`src/rtl/ext_pkg.sv`:
```
// ext_pkg: op codes and sizing helpers shared by the extension pipeline
package ext_pkg;
   localparam int OP_W = 3;
   localparam logic [OP_W-1:0] EXT_ZERO    = 3'd0;
   localparam logic [OP_W-1:0] EXT_SIGN    = 3'd1;
   localparam logic [OP_W-1:0] EXT_HIGHPOS = 3'd2;
   localparam logic [OP_W-1:0] EXT_BYTE_U  = 3'd3;
   localparam logic [OP_W-1:0] EXT_BYTE_S  = 3'd4;
   localparam logic [OP_W-1:0] EXT_HALF_U  = 3'd5;
   localparam logic [OP_W-1:0] EXT_HALF_S  = 3'd6;
   localparam logic [OP_W-1:0] EXT_WORD    = 3'd7;

   function automatic int off_w(input int data_w);
      return data_w > 8 ? $clog2(data_w / 8) : 1;
   endfunction
endpackage

```
`src/rtl/ext_lane_sel.sv`:
```
// ext_lane_sel: picks the byte/halfword/word lane of a load word and flags misaligned offsets
module ext_lane_sel
   import ext_pkg::*;
#(
   parameter int DATA_W = 32,
   parameter int OFF_W  = off_w(DATA_W)
) (
   input  logic [OP_W-1:0]   op,
   input  logic [DATA_W-1:0] word,
   input  logic [OFF_W-1:0]  off,
   output logic [DATA_W-1:0] lane,
   output logic              sgn,
   output logic              mis
);
   logic             is_byte, is_half;
   logic [OFF_W-1:0] off_h;
   logic [7:0]       byte_l;
   logic [15:0]      half_l;

   assign is_byte = op == EXT_BYTE_U || op == EXT_BYTE_S;
   assign is_half = op == EXT_HALF_U || op == EXT_HALF_S;
   assign off_h   = off & ~OFF_W'(1);
   assign byte_l  = word[{off, 3'b000} +: 8];
   assign half_l  = word[{off_h, 3'b000} +: 16];
   assign lane    = is_byte ? DATA_W'(byte_l) : is_half ? DATA_W'(half_l) : word;
   assign sgn     = is_byte ? byte_l[7] : is_half ? half_l[15] : word[DATA_W-1];
   assign mis     = (is_half && off[0]) || (op == EXT_WORD && off != '0);
endmodule

```
`src/rtl/ext_pipe.sv`:
```
// ext_pipe: two-stage immediate/load-data extension unit with valid/ready, flush and misalign detection
module ext_pipe
   import ext_pkg::*;
#(
   parameter  int IMM_W  = 16,
   parameter  int DATA_W = 32,
   parameter  int TAG_W  = 5,
   localparam int OFF_W  = off_w(DATA_W)
) (
   input  logic              clk,
   input  logic              rstn,
   input  logic              flush,
   input  logic              in_valid,
   output logic              in_ready,
   input  logic [OP_W-1:0]   in_op,
   input  logic [IMM_W-1:0]  in_imm,
   input  logic [DATA_W-1:0] in_word,
   input  logic [OFF_W-1:0]  in_off,
   input  logic [TAG_W-1:0]  in_tag,
   output logic              out_valid,
   input  logic              out_ready,
   output logic [DATA_W-1:0] out_data,
   output logic [TAG_W-1:0]  out_tag,
   output logic              out_misalign
);
   logic              s1_valid, s2_valid, s1_adv, acc;
   logic              s1_sgn, s1_mis, sel_sgn, sel_mis, is_imm, sgn_op;
   logic [OP_W-1:0]   s1_op;
   logic [TAG_W-1:0]  s1_tag;
   logic [DATA_W-1:0] s1_lane, sel_lane, mask, ext;

   ext_lane_sel #(.DATA_W(DATA_W), .OFF_W(OFF_W)) u_sel (
      .op   (in_op),
      .word (in_word),
      .off  (in_off),
      .lane (sel_lane),
      .sgn  (sel_sgn),
      .mis  (sel_mis)
   );

   assign s1_adv    = !s2_valid || out_ready;
   assign in_ready  = rstn && (!s1_valid || s1_adv);
   assign acc       = in_valid && in_ready;
   assign out_valid = s2_valid;
   assign is_imm    = in_op == EXT_ZERO || in_op == EXT_SIGN || in_op == EXT_HIGHPOS;
   assign sgn_op    = in_op == EXT_SIGN || in_op == EXT_HIGHPOS || in_op == EXT_BYTE_S || in_op == EXT_HALF_S;

   // S1 only carries a sign bit for signed ops, so the fill mask is zero for unsigned/word ops
   assign mask = !s1_sgn ? '0 :
                 s1_op == EXT_BYTE_S ? ~DATA_W'(8'hFF) :
                 s1_op == EXT_HALF_S ? ~DATA_W'(16'hFFFF) : ~DATA_W'({IMM_W{1'b1}});
   assign ext  = s1_mis ? '0 : s1_op == EXT_HIGHPOS ? (s1_lane | mask) << IMM_W : s1_lane | mask;

   always_ff @(posedge clk or negedge rstn) begin
      if (!rstn) begin
         s1_valid     <= 1'b0;
         s2_valid     <= 1'b0;
         s1_op        <= EXT_ZERO;
         s1_lane      <= '0;
         s1_sgn       <= 1'b0;
         s1_mis       <= 1'b0;
         s1_tag       <= '0;
         out_data     <= '0;
         out_tag      <= '0;
         out_misalign <= 1'b0;
      end else if (flush) begin
         s1_valid <= 1'b0;
         s2_valid <= 1'b0;
      end else begin
         if (s1_adv) begin
            s2_valid <= s1_valid;
            if (s1_valid) begin
               out_data     <= ext;
               out_tag      <= s1_tag;
               out_misalign <= s1_mis;
            end
         end
         if (in_ready) begin
            s1_valid <= acc;
            if (acc) begin
               s1_op   <= in_op;
               s1_lane <= is_imm ? DATA_W'(in_imm) : sel_lane;
               s1_sgn  <= sgn_op && (is_imm ? in_imm[IMM_W-1] : sel_sgn);
               s1_mis  <= sel_mis;
               s1_tag  <= in_tag;
            end
         end
      end
   end
endmodule

```
`config.mk`:
```
export PLATFORM = asap7
export DESIGN_NAME = ext_pipe
export DESIGN_NICKNAME = d
export VERILOG_FILES = /design/src/rtl/ext_pkg.sv /design/src/rtl/ext_lane_sel.sv /design/src/rtl/ext_pipe.sv
export SDC_FILE = /design/constraint.sdc
export NUM_CORES = 1
export LEC_CHECK = 0
export ABC_AREA = 1
export BUFFER_PORTS_ARGS = -buffer_cell BUFx2_ASAP7_75t_R
export CAP_MARGIN = 40
export CELL_PAD_IN_SITES_DETAIL_PLACEMENT = 1
export CELL_PAD_IN_SITES_GLOBAL_PLACEMENT = 2
export CORE_UTILIZATION = 41
export CORNER = WC
export DETAILED_ROUTE_END_ITERATION = 8
export MAX_ROUTING_LAYER = M5
export PLACE_DENSITY_LB_ADDON = 0.08
export SLEW_MARGIN = 20
export SYNTH_ARGS = -nofsm -noshare
export SYNTH_HDL_FRONTEND = slang
export SYNTH_HIERARCHICAL = 1
export SYNTH_MINIMUM_KEEP_SIZE = 0
export SYNTH_SLANG_ARGS = --single-unit
```
`constraint.sdc`:
```
# times in ps, capacitances in fF
create_clock -name clk -period 1090 [get_ports clk]
set_clock_uncertainty 20 [all_clocks]
set_input_delay 272.5 -clock clk [delete_from_list [all_inputs] [get_ports clk]]
set_output_delay 272.5 -clock clk [all_outputs]
set_load 5 [all_outputs]
```
==> impl_metrics.toml, run 1 <==
[status]
outcome = "completed"

[worst_setup_path]
crit_chain = "BUFx4 > INVx1 > AOI21x1 > BUFx2"
critPathArrivalTime_ps = 565
endpoint_kind = "output port"
crit_fanout = 44
worst_setup_path_start_kind = "input pin"
max_stage_delay_ps = 84
worstPathRequired_ps = 798
slowest_stage = "BUFx4"
path_class = "input pin to output port"

[yosys]
synth.ff_latch_count = 82
yosysUniqueCellTypes = 31
yosysWarnings = 33
syn_inst = 706
yosysSeqAreaShare_pct = 33.73
netlist_area_sq_um = 92.15
syn_area_per_cell_sq_um = 0.1305

[finish]
fin_nets = 927
area_growth_pct = 12.12
drive_gt1_share_pct = 24.40
n_antenna_cell = 0
stdcell_count = 979
n_fill_cell = 1537

[die]
rows = 55
core_sq_um = 222.1
die-width_microns = 16.99
dieArea_sq_um = 288.7
die_h_microns = 16.99
io_pins = 103
initial_core_util_pct = 41.48

[route]
top_layer = "M5"
m2_length_microns = 852
drt_iter0_markers = 149
drt-wirelength-per-cell_microns = 1.934
wl_m4_microns = 87
drc = 0
ant_nets = 0
wl_microns = 1893
m3WireLength_microns = 892
vias = 5991
drtPass1Iterations = 4
via_per_inst = 6.120

[sta]
slew_violations = 0
whs_ps = 61.17
setup_viol = 0
rsz0062_at_grt = "false"
hold_violations = 0
finalCriticalPeriod_ps = 857.4
period_share_pct = 78.66
tightest_slew_ps = 242.4
timing.final.ws_setup_ps = 232.6
relSlewSlack_pct = 24.24
setup_tns_ps = 0
max_freq_mhz = 1166

[clock_network]
clock-root-buffer = "BUFx4"
cts-resized-gates = 0
cts_buffer_depth = 2
tritoncts = "done"
h-tree-depth = 3
path_clk_slew_ps = 39
numCtsBuffers = 9
cts.sinks = 82
clk_latency_ps = 97
postCtsSetupRepairBufs = 0
holdBufCountCts = 0

[pwr]
power_density_nw_per_um2 = 2458
p_leak_uw = 0.9203
seqPwrFrac_pct = 35.9
intPower_uw = 141.3
switching_share_pct = 44.00
peakVddDrop_mv = 0.7734
pwr-share-clk_pct = 17.3
switchingPower_uw = 111.7
combinationalPowerShare_pct = 46.7

[global_route]
grt_first_pass_wirelength_microns = 3080
gr-total-overflow = 0
grt.total_usage_pct = 10.90
grt_start_max_net_pins = 50
grt_pass1_vias = 5969

[place]
place_congestion = 0.5824
io_buffers = 102
placed_cells = 961
dp_hpwl_microns = 1485
dp_slack_ps = 235.6

[worst_hold_path]
hp-class = "flop to flop"

[run]
drv_cap = 0
## cell usage in the layout (no fill, tap or decap), types with 2 or more instances in the layout
cell,synthesis,final
OR2x2,8,8
AOI21x1,61,61
INVx2,6,6
NAND2x2,16,16
AND4x1,2,2
AND2x2,34,34
TIEHIx1,1,82
INVx3,0,2
INVx1,119,119
AO21x1,13,13
NOR2x2,8,8
OA21x2,5,5
AOI211x1,9,9
BUFx8,0,2
NAND3x1,25,25
BUFx3,13,3
NOR2x1,45,45
AND2x4,2,2
DFFASRHQNx1,82,82
OAI21x1,119,119
BUFx2,5,105
BUFx5,1,2
NAND2x1,99,99
BUFx4,2,10
## cell usage after synthesis
cell type	count	area, sq um
INVx1	119	5.205
OAI21x1	119	13.88
NAND2x1	99	8.661
DFFASRHQNx1	82	31.08
AOI21x1	61	7.115
NOR2x1	45	3.937
AND2x2	34	2.974
NAND3x1	25	4.010
NAND2x2	16	2.333
BUFx6f	15	2.187
AO21x1	13	1.137
BUFx3	13	1.137
AOI211x1	9	1.575
NOR2x2	8	1.166
OR2x2	8	0.6998
INVx2	6	0.3499
BUFx2	5	0.3645
BUFx4f	5	0.5832
OA21x2	5	0.5103
BUFx12f	4	1.050
AND2x4	2	0.2916
AND4x1	2	0.2041
BUFx10	2	0.4082
BUFx4	2	0.2041
BUFx5	1	0.1166
INVx11	1	0.1895
NOR3x1	1	0.1604
NOR3x2	1	0.2916
OR2x4	1	0.1166
TIEHIx1	1	0.04374
XOR2x2	1	0.1604
## sequential cells by signal (all words and copies together) (netlist names)
signal        count
s1_sgn            1
s1_mis            1
s1_tag            5
s1_op             3
out_misalign      1
out_data         32
s1_valid          1
out_tag           5
s1_lane          32
out_valid         1
## power by group through the flow
stage / clock network (uW) / registers, uW / logic [uW]
global route: 47.2 / 92.3 / 126
detailed placement: 0 / 93.3 / 120
global placement: 0 / 92.9 / 118
floorplan: 0 / 91.2 / 98.4
CTS: 44.7 / 91.5 / 120
finish: 44.1 / 91.3 / 119
## final timing paths
check	slack (ps)	startpoint	cells after the start	endpoint
min	61	s1_lane[27]$_DFFE_PN0P_	1	s1_lane[27]$_DFFE_PN0P_
min reg2reg	61	s1_lane[27]$_DFFE_PN0P_	1	s1_lane[27]$_DFFE_PN0P_
min in group asynchronous	178	rstn	1	out_data[10]$_DFFE_PN0P_
max reg2reg	582	out_valid$_DFFE_PN0P_	7	s1_lane[12]$_DFFE_PN0P_
max	233	rstn	4	in_ready
max in group asynchronous	690	rstn	2	s1_lane[1]$_DFFE_PN0P_
## metrics by stage
step	total power (uW)	util [%]	cell area [sq um]
final	254.0	46.51	103.3
after global placement	211.3	45.51	101.1
after detailed placement	212.9	45.51	101.1
after CTS	256.1	46.29	102.8
after floorplan	189.6	-	95.69
after global routing	265.3	46.51	103.3
## critical path, delay by kind of cell
family / cells / cell delay (ps)
compound gates: 1 / 79
buf+inv: 3 / 194
## final cells by class
type                       count  area, sq um  share of cell area, %
multi-input combinational    450        49.22                  47.64
sequential                    82        31.08                  30.09
timing repair buffer         113        8.748                  8.467
inverter                     126        5.745                  5.560
tie                           82        3.587                  3.472
tap                          110        3.208                  3.105
clock buffer                  11        1.268                  1.228
clock inverter                 5       0.4520                 0.4375
## metal layers
layer  up-vias  GRT usage (%)
M4          64          1.774
M7           -              -
M1        2427              -
M3         198          15.88
M2        3302          21.19
M5           0          2.208
M6           0              -
## kinds of logic after synthesis
logic type | Yosys count | synth area share (%)
buffers and inverters | 173 | 12.80
XOR/XNOR | 1 | 0.1741
AO/OA/AOI/OAI | 207 | 26.28
flip-flops | 82 | 33.73
other | 1 | 0.04747
AND/OR/NAND/NOR | 242 | 26.96
No activity file was read; power rests on OpenSTA's default activity.
==> run 2, diff against run 1 <==
- CORE_UTILIZATION: 41 -> 35
- clock period: 1090 -> 720 ps (I/O delays scaled with it)
==> run 2 against run 1 <==
Via count grew 3.3%. Combinational power grew 50%. Final area grew 0.32%. Global-route usage shrank 0.69 points. Non-clock buffer count grew 2. Die area grew 15%. Wire length grew 8.3%. Critical path depth is the same. Worst setup slack lost 80 ps. Largest power group unchanged.
==> impl_metrics.toml, run 2 (synthesized netlist as in run 1, its figures left out) <==
[status]
outcome = "completed"

[die]
die_h_microns = 18.23
initial_core_util_pct = 35.83
rows = 59
dieArea_sq_um = 332.2
die-width_microns = 18.23
core_sq_um = 257.2
io_pins = 103

[worst_hold_path]
hold_path_startpoint = "s1_lane[29]$_DFFE_PN0P_"
whs_endpoint = "s1_lane[29]$_DFFE_PN0P_"
hp-class = "flop to flop"
whs_path_depth = 1

[place]
io_buffers = 102
dp_hpwl_microns = 1585
place_congestion = 0.5776

[global_route]
gr-total-overflow = 0
grt.total_usage_pct = 10.21
grt_first_pass_wirelength_microns = 3254
grt_pass1_vias = 6045
grt_start_max_net_pins = 57

[run]
drv_cap = 0

[pwr]
seqPwrFrac_pct = 35.8
combinationalPowerShare_pct = 46.3
p_leak_uw = 0.9246
power_density_nw_per_um2 = 3737
pwr-share-clk_pct = 17.9
switchingPower_uw = 169.3
power_uw = 387.3
peakVddDrop_mv = 1.474
intPower_uw = 217.1
switching_share_pct = 43.70

[route]
wl_microns = 2050
ant_nets = 0
via_per_inst = 6.265
drt-wirelength-per-cell_microns = 2.075
drc = 0
m2_length_microns = 913
drtPass1Iterations = 3
m3WireLength_microns = 988
wl_m4_microns = 83
vias = 6190
drt_iter0_markers = 78

[worst_setup_path]
path_class = "input pin to output port"
endpoint_kind = "output port"
crit_fanout = 28
worstPathRequired_ps = 520
ff2ff_path_depth = 6
reg2reg_to = "out_data[14]$_DFFE_PN0P_"
worst_setup_path_start_kind = "input pin"
r2r-start = "out_valid$_DFFE_PN0P_"
critPathArrivalTime_ps = 368
r2r_slack_ps = 278

[clock_network]
clock-root-buffer = "BUFx4"
numCtsBuffers = 9
clk_latency_ps = 96
tritoncts = "done"
cts-resized-gates = 0
cts_buffer_depth = 2
path_clk_slew_ps = 37
h-tree-depth = 3
postCtsSetupRepairBufs = 0
holdBufCountCts = 0
cts.sinks = 82

[finish]
fin_nets = 929
top_regs = "out_data: 32 flops, s1_lane: 32 flops"
n_antenna_cell = 0
area_growth_pct = 12.48
final_cell_mix = "119 x INVx1, 119 x OAI21x1, 103 x BUFx2"
drive_gt1_share_pct = 24.48

[sta]
slew_violations = 0
hold_violations = 0
setup_viol = 0
period_share_pct = 78.87
max_freq_mhz = 1761
relSlewSlack_pct = 30.81
setup_tns_ps = 0
tightest_slew_ps = 221.4
finalCriticalPeriod_ps = 567.9
rsz0062_at_grt = "false"
-- run 2: cell types whose count changed in the layout (fill, tap and decap cells not counted) --
| cell | delta |
|---|---|
| BUFx10 | +1 |
| BUFx12 | -1 |
| BUFx2 | -2 |
| BUFx5 | +3 |
| INVx5 | -1 |
| BUFx6f | +1 |
| INVx4 | -1 |
| BUFx12f | -1 |
| BUFx4f | +2 |
-- run 2: cell type report --
| type | count | area [sq um] |
|---|---|---|
| clock buffer | 12 | 1.473 |
| clock inverter | 3 | 0.2624 |
| fill | 1687 | 153.6 |
| inverter | 126 | 5.745 |
| multi-input combinational | 450 | 49.22 |
| sequential | 82 | 31.08 |
| tap | 118 | 3.441 |
| tie | 82 | 3.587 |
| timing repair buffer | 115 | 8.835 |
-- run 2: worst max-delay path, cell delays in order --
cell	delay [ps]
BUFx4	65
INVx1	34
AOI21x1	35
BUFx2	51
-- run 2: worst max-delay path by stage --
stage | from | endpoint | slack, ps | cells after the start
6_report | rstn | in_ready | 152 | 4
3_5_place_dp | in_op[1] | s1_lane[3]$_DFFE_PN0P_ | 136 | 8
2_1_floorplan | out_ready | in_ready | 215 | 4
4_1_cts | rstn | in_ready | 145 | 4
3_3_place_gp | in_op[1] | s1_lane[5]$_DFFE_PN0P_ | 142 | 8
5_1_grt | rstn | in_ready | 131 | 4
-- run 2: power groups by stage --
stage                     clock, uW  sequential (uW)  combinational, uW
final                          69.2              139                179
after global routing           74.3              140                190
after CTS                      70.7              140                181
after detailed placement          0              143                180
after global placement            0              143                179
after floorplan                   0              138                149
-- run 2: per-layer routing --
| layer | vias up | share of wire [%] | track usage [%] |
|---|---|---|---|
| M6 | 0 | 0 | - |
| M2 | 3502 | 45 | 19.29 |
| M4 | 66 | 4.0 | 1.716 |
| M1 | 2430 | - | - |
| M5 | 0 | 3.1 | 1.983 |
| M3 | 192 | 48 | 15.37 |
| M7 | - | 0 | - |
-- run 2: metrics by stage --
stage	utilization, %	cell area (sq um)	hold slack (ps)	setup slack [ps]	std cells
after detailed placement	39.53	101.7	62.67	135.8	971
after floorplan	-	95.69	57.36	214.6	787
after global routing	40.30	103.6	64.12	131.2	988
after global placement	39.53	101.7	61.26	141.8	971
final	40.30	103.6	60.54	152.1	988
after CTS	40.21	103.4	62.11	145.2	986
==> run 3, diff against run 2 <==
- CORE_UTILIZATION: 35 -> 38
- clock period: 720 -> 580 ps (I/O delays scaled with it)
==> run 3 against run 2 <==
Wire length is 0.24% higher. Worst hold slack got worse by 35 ps. Clock-buffer cell count down 1. First-iteration DRC count is 19% lower. Critical path depth decreased by 1. Via count is 1.5% lower. Critical path type is now flop to output port.
==> impl_metrics.toml, run 3 (synthesized netlist as in run 1, its figures left out) <==
[clock_network]
tritoncts = "done"
path_clk_slew_ps = 39
clock-root-buffer = "BUFx4"
cts-resized-gates = 0
postCtsSetupRepairBufs = 0
cts.sinks = 82
holdBufCountCts = 0
h-tree-depth = 3
cts_buffer_depth = 2
numCtsBuffers = 9
clk_latency_ps = 95

[die]
core_sq_um = 238.5
io_pins = 103
die_h_microns = 17.57
dieArea_sq_um = 308.8
die-width_microns = 17.57
initial_core_util_pct = 38.63
rows = 57

[place]
dp_hpwl_microns = 1620
placed_cells = 977
io_buffers = 102
place_area_sq_um = 102.6
place_congestion = 0.5839

[worst_setup_path]
crit_fanout = 4
reg2reg_to = "out_data[10]$_DFFE_PN0P_"
max_stage_delay_ps = 106
r2r-start = "s1_op[0]$_DFFE_PN0P_"
ff2ff_path_depth = 5
worstPathRequired_ps = 415
crit_chain = "NOR2x2 > AOI21x1 > BUFx2"
path_class = "flop to output port"
slowest_stage = "DFFASRHQNx1"
worst_setup_path_start_kind = "flop"
critPathArrivalTime_ps = 332
endpoint_kind = "output port"
r2r_slack_ps = 157

[pwr]
power_density_nw_per_um2 = 4543
power_uw = 473.2
p_leak_uw = 0.9413
peakVddDrop_mv = 1.572

[sta]
slew_violations = 0
max_freq_mhz = 2014
finalCriticalPeriod_ps = 496.6
setup_tns_ps = 0
hold_violations = 0
rsz0062_at_grt = "false"
tightest_slew_ps = 225.3
setup_viol = 0
relSlewSlack_pct = 29.58
period_share_pct = 85.62

[finish]
drive_gt1_share_pct = 25.17
finish.utilization_pct = 43.66
multi_input_area_sq_um = 49.22
n_antenna_cell = 0
ff_latch_area_sq_um = 31.08
final_area_sq_um = 104.1
n_fill_cell = 1615
stdcell_count = 992
area_growth_pct = 13.02
final_cell_mix = "119 x INVx1, 119 x OAI21x1, 108 x BUFx2"
top_regs = "out_data: 32 flops, s1_lane: 32 flops"
fin_nets = 937

[worst_hold_path]
hp-class = "input pin to asynchronous set/reset pin"

[route]
vias = 6097
m3WireLength_microns = 968
drtPass1Iterations = 3
top_layer = "M5"
wl_microns = 2055
wl_m4_microns = 89
via_per_inst = 6.146
ant_nets = 0
drt-wirelength-per-cell_microns = 2.072
m2_length_microns = 937
drc = 0
drt_iter0_markers = 63

[global_route]
grt_start_max_net_pins = 46
gr-total-overflow = 0
grt.total_usage_pct = 11.01
grt_first_pass_wirelength_microns = 3300
grt_pass1_vias = 6199

[status]
outcome = "completed"

[run]
drv_cap = 0
## run 3: cell count changes in the layout (fill, tap and decap cells not counted), moves of 2 or more
cell    delta
BUFx5      -3
BUFx4f     -2
BUFx2      +5
BUFx3      +3
BUFx6f     +6
## run 3: how the worst max path moves through the flow
stage,startpoint,end,depth (start not counted)
after detailed placement,in_op[1],s1_lane[7]$_DFFE_PN0P_,8
after floorplan,in_op[1],s1_lane[23]$_DFFE_PN0P_,8
after CTS,out_valid$_DFFE_PN0P_,in_ready,3
after global routing,out_valid$_DFFE_PN0P_,in_ready,3
after global placement,in_op[1],s1_lane[3]$_DFFE_PN0P_,8
final,out_valid$_DFFE_PN0P_,in_ready,3
## run 3: cell type report
class / instances / share of cell area, %
tie: 82 / 3.444
clock buffer: 11 / 1.120
multi-input combinational: 450 / 47.26
sequential: 82 / 29.85
timing repair buffer: 123 / 9.296
inverter: 126 / 5.516
tap: 114 / 3.192
clock inverter: 4 / 0.3220
## run 3: power breakdown
group	switching, uW	internal, uW
combinational	144	78.7
clock	47.7	30.5
sequential	19.6	152
total	211	261
## run 3: worst max-delay path, delay by kind of cell, from the launching register on
| family | cells | cell delay (ps) |
|---|---|---|
| AO/OA/AOI/OAI | 1 | 38 |
| buffers and inverters | 1 | 53 |
| flip-flops | 1 | 106 |
| AND/OR/NAND/NOR | 1 | 38 |
## run 3: metal layers
layer / up-vias / global-route usage (%)
M6: 0 / -
M4: 61 / 1.848
M1: 2446 / -
M7: - / -
M2: 3388 / 21.37
M5: 0 / 2.111
M3: 202 / 16.10
## run 3: through the flow
step / setup slack, ps / hold WS, ps
2_1_floorplan: 137.3 / 57.36
3_3_place_gp: 40.21 / 60.85
3_5_place_dp: 34.24 / 61.44
4_1_cts: 74.57 / 22.09
5_1_grt: 60.06 / 18.52
6_report: 83.40 / 25.45
